[config.mk]
export PLATFORM = asap7
export DESIGN_NAME = post_processing
export DESIGN_NICKNAME = d
export VERILOG_FILES = /design/src/rtl/post_processing_pkg.sv /design/src/rtl/rem_denorm_shifter.sv /design/src/rtl/post_processing.sv
export SDC_FILE = /design/constraint.sdc
export NUM_CORES = 1
export LEC_CHECK = 0
export ABC_CLOCK_PERIOD_IN_PS = 605
export BUFFER_PORTS_ARGS = -buffer_cell BUFx2_ASAP7_75t_R
export CORE_MARGIN = 1.5
export CORE_UTILIZATION = 30
export CORNER = TC
export CTS_BUF_LIST = BUFx8_ASAP7_75t_R BUFx16f_ASAP7_75t_R
export DETAILED_ROUTE_END_ITERATION = 10
export GPL_ROUTABILITY_DRIVEN = 0
export PLACE_DENSITY_LB_ADDON = 0.15
export SYNTH_ARGS = -nofsm -noshare
export SYNTH_HDL_FRONTEND = slang
export SYNTH_SLANG_ARGS = --single-unit
[constraint.sdc]
# times in ps, capacitances in fF
create_clock -name clk -period 605 [get_ports clk]
set_input_delay 90.75 -clock clk [delete_from_list [all_inputs] [get_ports clk]]
set_output_delay 90.75 -clock clk [all_outputs]
set_load 3 [all_outputs]
[src/rtl/post_processing_pkg.sv]
// Shared divider definitions: post-processing FSM encoding, datapath widths and
// the normalization shift base used by both the pre- and post-processing stages.
package post_processing_pkg;

  localparam int DIV_DW    = 32;
  localparam int REM_W     = DIV_DW + 6;
  localparam int DIVS_W    = DIV_DW + 3;
  localparam int NORM_BASE = DIV_DW + 1;
  localparam int SHAMT_W   = 6;

  typedef enum logic [2:0] {
    ST_IDLE    = 3'd0,
    ST_RESOLVE = 3'd1,
    ST_CORRECT = 3'd2,
    ST_DENORM  = 3'd3,
    ST_SIGN    = 3'd4,
    ST_DONE    = 3'd5
  } pp_state_e;

  // Right-shift amount that undoes the pre-processing normalization.
  function automatic logic [SHAMT_W-1:0] denorm_amount(input logic [SHAMT_W-1:0] recovery);
    return SHAMT_W'(NORM_BASE) - recovery;
  endfunction

endpackage

[src/rtl/rem_denorm_shifter.sv]
// Combinational logical right barrel shifter: REM_W-bit remainder down to a
// DIV_DW-bit result, one log stage per bit of the shift amount.
module rem_denorm_shifter
  import post_processing_pkg::*;
(
  input  logic [REM_W-1:0]   val_i,
  input  logic [SHAMT_W-1:0] amt_i,
  output logic [DIV_DW-1:0]  res_o
);

  logic [REM_W-1:0] stage;

  always_comb begin
    stage = val_i;
    for (int k = 0; k < SHAMT_W; k++) begin
      if (amt_i[k]) stage = stage >> (1 << k);
    end
    res_o = stage[DIV_DW-1:0];
  end

endmodule

[src/rtl/post_processing.sv]
// Divider back end: resolves the carry-save remainder, applies the one-step
// correction, denormalizes, applies sign fixups and hands the result to writeback.
module post_processing
  import post_processing_pkg::*;
#(
  parameter int DW = DIV_DW
) (
  input  logic                clk,
  input  logic                rst_n,
  input  logic                in_valid,
  output logic                in_ready,
  input  logic [REM_W-1:0]    rem_sum,
  input  logic [REM_W-1:0]    rem_carry,
  input  logic [DW-1:0]       q,
  input  logic [DW-1:0]       qm,
  input  logic [DIVS_W-1:0]   divisor_star,
  input  logic [DW/2-1:0]     recovery,
  input  logic                div_zero,
  input  logic [DW-1:0]       dividend_raw,
  input  logic                quot_neg,
  input  logic                rem_neg,
  output logic                out_valid,
  input  logic                out_ready,
  output logic [DW-1:0]       quotient,
  output logic [DW-1:0]       remainder
);

  function automatic logic [DW-1:0] negate_if(input logic [DW-1:0] v, input logic en);
    return en ? -v : v;
  endfunction

  pp_state_e state_q, state_d;
  logic in_ready_q, out_valid_q;
  logic [DW-1:0] quot_q, quot_d, rem_q, rem_d;
  logic signed [REM_W-1:0] r_q, r_d;

  logic signed [REM_W-1:0] sum_q, carry_q;
  logic [DW-1:0]           opq_q, opqm_q;
  logic [DIVS_W-1:0]       divs_q;
  logic [SHAMT_W-1:0]      rec_q;
  logic                    qneg_q, rneg_q;

  logic              accept;
  logic [DW-1:0]     denorm_res;
  logic              unused_rec_hi;

  // recovery never exceeds 31, so only its low bits carry information.
  assign unused_rec_hi = |recovery[DW/2-1:SHAMT_W];

  assign accept = (state_q == ST_IDLE) && in_valid;

  rem_denorm_shifter u_shifter (
    .val_i (r_q),
    .amt_i (denorm_amount(rec_q)),
    .res_o (denorm_res)
  );

  always_comb begin
    state_d = state_q;
    quot_d  = quot_q;
    rem_d   = rem_q;
    r_d     = r_q;
    case (state_q)
      ST_IDLE: begin
        if (in_valid) begin
          if (div_zero) begin
            quot_d  = '1;
            rem_d   = negate_if(dividend_raw, rem_neg);
            state_d = ST_DONE;
          end else begin
            state_d = ST_RESOLVE;
          end
        end
      end
      ST_RESOLVE: begin
        r_d     = sum_q + carry_q;
        state_d = ST_CORRECT;
      end
      ST_CORRECT: begin
        // Negative remainder means the last quotient digit overshot by one.
        if (r_q[REM_W-1]) begin
          r_d    = r_q + $signed({{(REM_W-DIVS_W){1'b0}}, divs_q});
          quot_d = opqm_q;
        end else begin
          quot_d = opq_q;
        end
        state_d = ST_DENORM;
      end
      ST_DENORM: begin
        rem_d   = denorm_res;
        state_d = ST_SIGN;
      end
      ST_SIGN: begin
        quot_d  = negate_if(quot_q, qneg_q);
        rem_d   = negate_if(rem_q, rneg_q);
        state_d = ST_DONE;
      end
      ST_DONE: begin
        if (out_ready) state_d = ST_IDLE;
      end
      default: state_d = ST_IDLE;
    endcase
  end

  always_ff @(posedge clk) begin
    if (!rst_n) begin
      state_q     <= ST_IDLE;
      in_ready_q  <= 1'b1;
      out_valid_q <= 1'b0;
      quot_q      <= '0;
      rem_q       <= '0;
    end else begin
      state_q     <= state_d;
      in_ready_q  <= (state_d == ST_IDLE);
      out_valid_q <= (state_d == ST_DONE);
      quot_q      <= quot_d;
      rem_q       <= rem_d;
    end
  end

  // Operand capture and working remainder carry no reset; they are only
  // consumed after an acceptance has loaded them.
  always_ff @(posedge clk) begin
    r_q <= r_d;
    if (accept) begin
      sum_q   <= rem_sum;
      carry_q <= rem_carry;
      opq_q   <= q;
      opqm_q  <= qm;
      divs_q  <= divisor_star;
      rec_q   <= recovery[SHAMT_W-1:0];
      qneg_q  <= quot_neg;
      rneg_q  <= rem_neg;
    end
  end

  assign in_ready  = in_ready_q;
  assign out_valid = out_valid_q;
  assign quotient  = quot_q;
  assign remainder = rem_q;

endmodule

Yosys cells after proc, flatten, opt, wreduce, memory -nomap -nowiden
Cells that the tools add are included.
Widths: inputs -> output; s select.
- word-level logic and storage cells: 63
- output and inout port bits: 66
- bits in registers: 290
- bits of input ports: 230
- $add $sub $neg: 6
- mux-type cells: 22
- reduce and logical (&&, ||, !) cells: 9
- eq/ne operators: 11
- operators with widths (cell ; number):
    $mux 32 ; 9
    $mux 38 ; 6
    $pmux 32 s3 ; 2
    $neg 32->32 ; 3
    $pmux 38 s2 ; 1
    $add 38x36->38 ; 1
    $add 38x38->38 ; 1
    $pmux 3 s6 ; 1
    $ne 2x2->1 const B ; 5
    $eq 3x3->1 const B ; 3
    $mux 3 ; 3
    $reduce_and 4->1 ; 2
    $eq 3x2->1 const B ; 2
    $logic_not 3->1 ; 2
    $reduce_bool 3->1 ; 2
    $sub 6x6->6 const A ; 1
    $eq 3x1->1 const B ; 1
    $reduce_and 2->1 ; 1
    $reduce_bool 2->1 ; 1
    $logic_and 1x1->1 ; 1

Logic depth before layout (Yosys ltp)
Gate-level depths: netlist (run 1).
- depth in word-level cells: 8
- gate-level depth with buffers: 11
- gate-level depth less buffers: 11

Hierarchy
A second synthesis (run 1) with hierarchy kept.
- cells, all modules: 2696
- area total of the unflattened synthesis: 329.027 sq um
- modules (own cells, without submodules) (module ; instances ; area each (sq um) ; cells each):
    post_processing ; 1 ; 289.850 ; 2310
    rem_denorm_shifter ; 1 ; 39.176 ; 386

Worst setup path after synthesis (run 1)
OpenSTA, ideal clock, no wires.
- path type: input to register
- start point: in dividend_raw[4]
- end point: reg rem_q[30], in the netlist remainder[30]
- stages on the path: 9
- setup slack: 165.7 ps
- arrival: 419.1 ps
- setup time: 20.2 ps
- path buffers: 0
- required time: 584.8 ps
- path through: OR5x1 -> OR5x1 -> OR2x2 -> OR3x1 -> OA21x2 -> AO21x1 -> XOR2x2 -> AO221x1 -> OA211x2
- longest elaborated chain between the ends: 5
- RTL lines (element ; line ; text):
    start, declared ; post_processing.sv:19 ; input logic [DW-1:0] dividend_raw,
    $neg 32->32 ; post_processing.sv:29 ; return en ? -v : v;
    $mux 32 ; post_processing.sv:29 ;
    $mux 32 ; post_processing.sv:66 ; if (div_zero) begin
    $mux 32 ; post_processing.sv:65 ; if (in_valid) begin
    $pmux 32 s3 ; post_processing.sv:63 ; case (state_q)
    end signal, assigned ; post_processing.sv:117 ; rem_q <= rem_d;
    end, declared ; post_processing.sv:34 ; logic [DW-1:0] quot_q, quot_d, rem_q, rem_d;
Every way passes these cells. The select of a mux whose other input is x is not followed.
A chain may end at the register's enable or synchronous reset.

Worst setup path in the final report (run 1)
- start point: reg rec_q[1]
- end point: reg rem_q[2], in the netlist remainder[2]
- longest elaborated chain between the ends: 7
- RTL lines (element ; line ; text):
    start, declared ; post_processing.sv:40 ; logic [SHAMT_W-1:0] rec_q;
    start signal, assigned ; post_processing.sv:131 ; rec_q <= recovery[SHAMT_W-1:0];
    $sub 6x6->6 * ; post_processing_pkg.sv:22 ; return SHAMT_W'(NORM_BASE) - recovery;
    $mux 38 (4 in series) ; rem_denorm_shifter.sv:16 ; if (amt_i[k]) stage = stage >> (1 << k);
    $mux 32 * ; rem_denorm_shifter.sv:16 ;
    $pmux 32 s3 * ; post_processing.sv:63 ;
Mark *: on every way between the ends. The rest lies on a longest branch, timed or not.

==> run metrics, run 1 <==
status completed; Clock Tree Root BUFx8; area of the multi-input gates 213.7 um^2; Synth Flop Type DFFHQNx1; CP Max Fanout 95; Mapped Area 319.0 um^2; Via density 7.926; grt total ovfl 0; DRC Markers 0; hpwl dp 7111 um; Final Cycle Share 78.42%; M4 WL post-DR 629 um; Synth area leaders DFFHQNx1 27%, AO21x1 9.9%, NOR2x1 6.0%, XOR2x2 5.6%, OA21x2 5.1%; register area share after synthesis 26.51%; Pre-Repair DR Iteration Count 4; core region area 0.001055 mm^2; first-pass GRT wire length 13000 um; PwrDens 12510 mW/mm^2; Worst-Margin Slew 229.4 ps; width of the die 35.61 um; Unique masters post-synth 40; Max Cap Violations 0; Resized cells post-CTS 0; Synth Instances 2606; Longest Clk Path Bufs 3; Pleak 280.8 nW; synthesized flop and latch total 290; std cell rows 120; WP data arrival 557 ps; Max Transition Viols Final 0; CTS tree done; Synth top area share 26.51%; FF/Latch Area 84.59 um^2; Synth area leader DFFHQNx1; Clk Latency, worst-skew pair 95 ps; Syn Nets 2838; min cycle time layout 474.4 ps; largest net degree at the start of global routing 96; Die Ht 35.61 um; Detail Route Antenna Nets 0; WP data required 688 ps; Mean Syn Cell Area 0.1224 um^2; # H-tree levels 1; Detailed Route WL 8976 um; highest metal used M5; DIE AREA 0.001268 mm^2; CTS sink cnt 290; internal power 2.513 mW; async set-reset flop share out of synthesis 0%; final number of setup-violating endpoints 0; vias in the first global route 21.97k; CP Capture Type flop; DR WL M3 4381 um; Placed Cells 3027; Finished Layout Cells 3066; final worst clock skew 10.11 ps; Worst Setup Start Kind flop; vias 24.30k; Top Ports 296; M2 wire length 3589 um; fmax 2108 MHz; slew margin rel. 28.33%; Ant. Diodes 0; total CTS buffers 21; routed wire length per instance 2.928 um; Fin. Hold Viols 0; nets 2983; GRT Total Usage 8.071%; initial drt markers 655; RSZ-0062 raised after global routing no; TNS Setup 0 ps; Starting Density 30.24%; maximum VDD drop 3696 uV; combinational share of power 61.0%; Clk pwr share 11.4%; number of port buffers 285; Post-CTS Hold Buffers 0; Worst-path clk slew 17 ps; area grow syn2layout 8.515%; fillers 5164; Switching Fraction 41.97%; sw power 1.818 mW; yosys warns 1; Seq pwr share 27.6%; post-CTS setup buffer count 0; HP Class in2reg; crit path kind reg2reg; share of post-route cells with drive strength above 1 40.43%
-- cell families (layout without fill, tap and decap cells) --
| group | Yosys count | in the layout | share of synthesized area, % |
|---|---|---|---|
| AOI/OAI and AO/OA | 905 | 905 | 31.54 |
| adders and majority gates | 55 | 55 | 2.308 |
| and+or+nand+nor | 795 | 795 | 22.53 |
| buffers and inverters | 350 | 509 | 6.513 |
| xor gates and xnor gates | 211 | 211 | 10.61 |
| DFF | 290 | 290 | 26.51 |
-- registers in the layout, summed over array words and instances, names as in the netlist, 3 cells and up --
signal,flops
state_q,3
opq_q,32
carry_q,38
remainder,32
sum_q,38
r_q,38
rec_q,6
divs_q,35
opqm_q,32
quotient,32
-- cells in the mapped netlist, types with 67 or more instances --
cell      number
BUFx2        186
NOR2x1       217
NAND2x1      141
OA21x2       158
OAI21x1       67
XOR2x2       112
AND2x2       104
INVx1        163
OR2x2         77
OR3x1         92
DFFHQNx1     290
OA211x2      129
XNOR2x2       99
AND3x1        77
AO21x1       360
-- per-layer routing --
| layer | vias to the layer above | track usage (%) |
|---|---|---|
| M6 | 0 | 0 |
| M5 | 0 | 1.973 |
| M3 | 1094 | 16.92 |
| M1 | 9481 | - |
| M2 | 13528 | 18.17 |
| M7 | - | 0 |
| M4 | 198 | 1.995 |
-- layout make-up --
cell class | instances | area share, %
well taps | 301 | 2.535
repair buffers | 309 | 6.726
clock buffers | 24 | 2.055
clock inverters | 13 | 0.4591
multi-input cells | 1966 | 61.72
flip-flops and latches | 290 | 24.44
inverters | 163 | 2.064
-- worst paths after layout --
kind / start / to / slack [ps] / cells past startpoint
worst max-delay path: rec_q[1] / remainder[2] / 131 / 9
worst min-delay path: rem_carry[20] / carry_q[20] / 17 / 2
worst max register to register: rec_q[1] / remainder[2] / 131 / 9
worst min register to register: quotient[29] / quotient[29] / 68 / 1
-- cells in the final DEF, fill, tap and decap left out, types with 104 or more instances in the layout --
master / n
AND2x2: 104
INVx1: 163
DFFHQNx1: 289
BUFx2: 285
AO21x1: 360
OA21x2: 158
XOR2x2: 112
NOR2x1: 217
NAND2x1: 141
OA211x2: 129
-- power by group through the flow --
stage / logic, mW / registers [mW] / clock network (mW)
3_5_place_dp: 2.64 / 1.22 / 0
2_1_floorplan: 2.41 / 1.08 / 0
4_1_cts: 2.65 / 1.20 / 0.506
3_3_place_gp: 2.64 / 1.21 / 0
5_1_grt: 2.76 / 1.22 / 0.524
6_report: 2.64 / 1.19 / 0.495
-- critical path: stages (launching register included) --
cell and delay [ps]:
DFFHQNx3 85, BUFx6f 51, XOR2x2 90, OR3x1 50, AO21x1 24, OA211x2 38
AO21x1 23, AO32x1 30, AO21x1 21, OA211x2 35
-- metrics by stage --
step	area (um^2)	util (%)	hold WS (ps)	setup WS, ps	power (mW)
2_1_floorplan	319.0	-	64.71	165.7	3.491
3_3_place_gp	337.1	31.95	67.92	126.2	3.852
3_5_place_dp	337.1	31.95	68.80	123.3	3.863
4_1_cts	345.8	32.78	9.269	133.2	4.358
5_1_grt	346.2	32.81	9.512	115.9	4.503
6_report	346.2	32.81	16.70	130.6	4.331
Power figures use the tool's default switching activity.
==> run 2: changes to the inputs <==
ABC_CLOCK_PERIOD_IN_PS = 390   (was 605)
clock period = 390 ps   (was 605 ps; I/O delays follow)
==> run 2 against run 1 <==
Against the previous run: the run now ends with negative setup slack unresolved; core utilization up 4.9 points; critical endpoint is now r_q[20]; design area up 15%; via count increased by 13%; power increased by 69%; largest power group unchanged; global-route usage rose by 0.54 points; setup slack lost 140 ps; register-to-register slack got worse by 140 ps; non-clock buffer count rose by 609; flip-flop and latch count unchanged; critical path depth increased by 2.
==> run metrics, run 2 (synthesis gave the netlist of run 1 again) <==
status finished with violations (was completed); failing checks negative setup slack; min cycle time layout 402.7 ps (was 474.4 ps); PwrDens 18360 mW/mm^2 (was 12510 mW/mm^2); Clock Tree Root BUFx8 (unchanged); dpl ws -25.81 ps (was 123.3 ps); DR WL M3 4507 um (was 4381 um); worst reg2reg path depth 11 (was 9); Die Ht 35.61 um (unchanged); core region area 0.001055 mm^2 (unchanged); Clk Latency, worst-skew pair 99 ps (was 95 ps); Switching Fraction 40.67% (was 41.97%); crit path kind reg2reg (unchanged); largest registers carry_q: 38 flops, r_q: 38 flops, sum_q: 38 flops (unchanged); R2R setup slack -13 ps (was 131 ps); internal power 4.335 mW (was 2.513 mW); Seq pwr share 23.7% (was 27.6%); HP Class in2reg (unchanged); Worst-Margin Slew 188.4 ps (was 229.4 ps); slew margin rel. 41.12% (was 28.33%); Top Ports 296 (unchanged); CTS sink cnt 290 (unchanged); initial drt markers 608 (was 655); area grow syn2layout 24.76% (was 8.515%); CP Max Fanout 4 (was 95); Starting Density 30.24% (unchanged); fin util 37.73% (was 32.81%); hold wc startpoint divisor_star[14] (was rem_carry[20]); routed wire length per instance 2.620 um (was 2.928 um); commonest cells after routing, fill and taps aside 644 x BUFx2, 355 x AO21x1, 287 x DFFHQNx1 (was 360 x AO21x1, 289 x DFFHQNx1, 285 x BUFx2); final worst clock skew 11.97 ps (was 10.11 ps); DIE AREA 0.001268 mm^2 (unchanged); GRT Total Usage 8.616% (was 8.071%); Critical R2R Launch divs_q[0] (was rec_q[1]); Detail Route Antenna Nets 0 (unchanged); largest net degree at the start of global routing 89 (was 96); RSZ-0062 raised after global routing yes (was no); CP Capture Type flop (unchanged); WP data arrival 490 ps (was 557 ps); hold depth 3 (was 2); final number of setup-violating endpoints 13 (was 0); fillers 5425 (was 5164); M4 global-route usage 1.686% (was 1.995%); Worst-path clk slew 17 ps (about the same); area of the multi-input gates 215.3 um^2 (was 213.7 um^2); maximum VDD drop 4954 uV (was 3696 uV); M2 wire length 4130 um (was 3589 um); Clk pwr share 10.7% (was 11.4%); Finished Layout Cells 3677 (was 3066); Ant. Diodes 0 (unchanged); fmax 2483 MHz (was 2108 MHz); RR Endpoint r_q[20] (was remainder[2]); first-pass GRT wire length 14000 um (was 13000 um); std cell rows 120 (unchanged); Fin. Hold Viols 0 (unchanged); fin worst setup slack -12.66 ps (was 130.6 ps); Worst Setup Start Kind flop (unchanged); sw power 2.972 mW (was 1.818 mW); share of post-route cells with drive strength above 1 52.01% (was 40.43%); vias in the first global route 24.91k (was 21.97k); total CTS buffers 21 (unchanged); Pre-Repair DR Iteration Count 4 (unchanged); Pleak 341.5 nW (was 280.8 nW); combinational share of power 65.6% (was 61.0%); Max Cap Violations 0 (unchanged); Detailed Route WL 9633 um (was 8976 um); M4 WL post-DR 667 um (was 629 um); width of the die 35.61 um (unchanged); nets 3593 (was 2983); vias 27.40k (was 24.30k); Max Transition Viols Final 0 (unchanged); end of the worst hold path divs_q[14] (was carry_q[20]); # H-tree levels 1 (unchanged); FF/Latch Area 84.62 um^2 (was 84.59 um^2); hpwl dp 7496 um (was 7111 um); M2 global-route usage 21.12% (was 18.17%); M3 Usage GRT 17.16% (was 16.92%); CTS tree done (unchanged); Longest Clk Path Bufs 3 (unchanged); Top Usage Layer GRT M2 (unchanged); grt total ovfl 0 (unchanged); number of port buffers 285 (unchanged); Via density 7.453 (was 7.926); TNS Setup -61.91 ps (was 0 ps); Final Cycle Share 103.2% (was 78.42%); DRC Markers 0 (unchanged); WP data required 477 ps (was 688 ps); Placed Cells 3235 (was 3027); commonest non-fill, non-tap cell in the layout BUFx2 (was AO21x1)
## run 2: changes by cell type in the layout (fill, tap and decap cells not counted), moves of 5 or more
cell / previous run / this run
AO21x2: 0 / 5
BUFx2: 285 / 644
AND5x1: 12 / 7
BUFx6f: 5 / 15
AO21x1: 360 / 355
AND5x2: 0 / 5
BUFx4f: 0 / 6
BUFx3: 18 / 243
BUFx12f: 0 / 5
## run 2: critical path: stages, from the launching register on
cell	delay [ps]
DFFHQNx1	57
NOR2x1	19
FAx1	25
MAJx2	36
OA211x2	35
OA31x2	32
OR3x1	41
NAND2x1	27
AO21x1	25
XNOR2x2	38
AO32x1	30
AO21x1	23
## run 2: cell type report
cell class | count | share of cell area (%)
multi-input cells | 1967 | 54.08
well taps | 301 | 2.205
clock inverters | 13 | 0.4249
inverters | 163 | 1.806
flip-flops and latches | 290 | 21.26
repair buffers | 918 | 18.42
clock buffers | 25 | 1.795
## run 2: per-layer routing
metal | up-vias | share of wire (%)
M7 | - | 0
M6 | 0 | 0
M5 | 2 | 3.4
M4 | 194 | 6.9
M3 | 1291 | 47
M2 | 15215 | 43
M1 | 10701 | -
## run 2: how the worst max path moves through the flow
stage / startpoint / to / slack [ps] / cells after the start
after floorplan: sum_q[0] / r_q[36] / -16 / 11
after global placement: dividend_raw[1] / remainder[30] / -27 / 10
after detailed placement: dividend_raw[1] / remainder[30] / -26 / 10
after CTS: divs_q[0] / r_q[20] / -17 / 11
after global routing: divs_q[0] / r_q[20] / -26 / 11
final: divs_q[0] / r_q[20] / -13 / 11
## run 2: power by group through the flow
| stage | combinational [mW] | clock (mW) | sequential, mW |
|---|---|---|---|
| global placement | 4.56 | 0 | 1.76 |
| CTS | 4.67 | 0.796 | 1.74 |
| floorplan | 3.74 | 0 | 1.68 |
| global route | 4.99 | 0.826 | 1.76 |
| finish | 4.79 | 0.780 | 1.73 |
| detailed placement | 4.58 | 0 | 1.77 |
## run 2: what timing repair did
| action | in CTS | in global routing |
|---|---|---|
| hold endpoints to repair | 183 | 1 |
| gates resized for setup | 3 | 35 |
| hold buffers | 358 | 1 |
| setup buffers | 5 | 32 |
| endpoints found under the setup margin | 27 | 44 |
| cloned | 0 | 9 |
| pin swaps | 18 | 50 |
## run 2: stage by stage
step | hold slack [ps] | cell area, um^2 | total power [mW]
finish | 5.937 | 398.0 | 7.307
global route | 0.6525 | 398.0 | 7.576
CTS | 0.3238 | 392.8 | 7.199
detailed placement | 69.02 | 357.4 | 6.346
global placement | 68.00 | 357.4 | 6.328
floorplan | 64.71 | 320.0 | 5.422
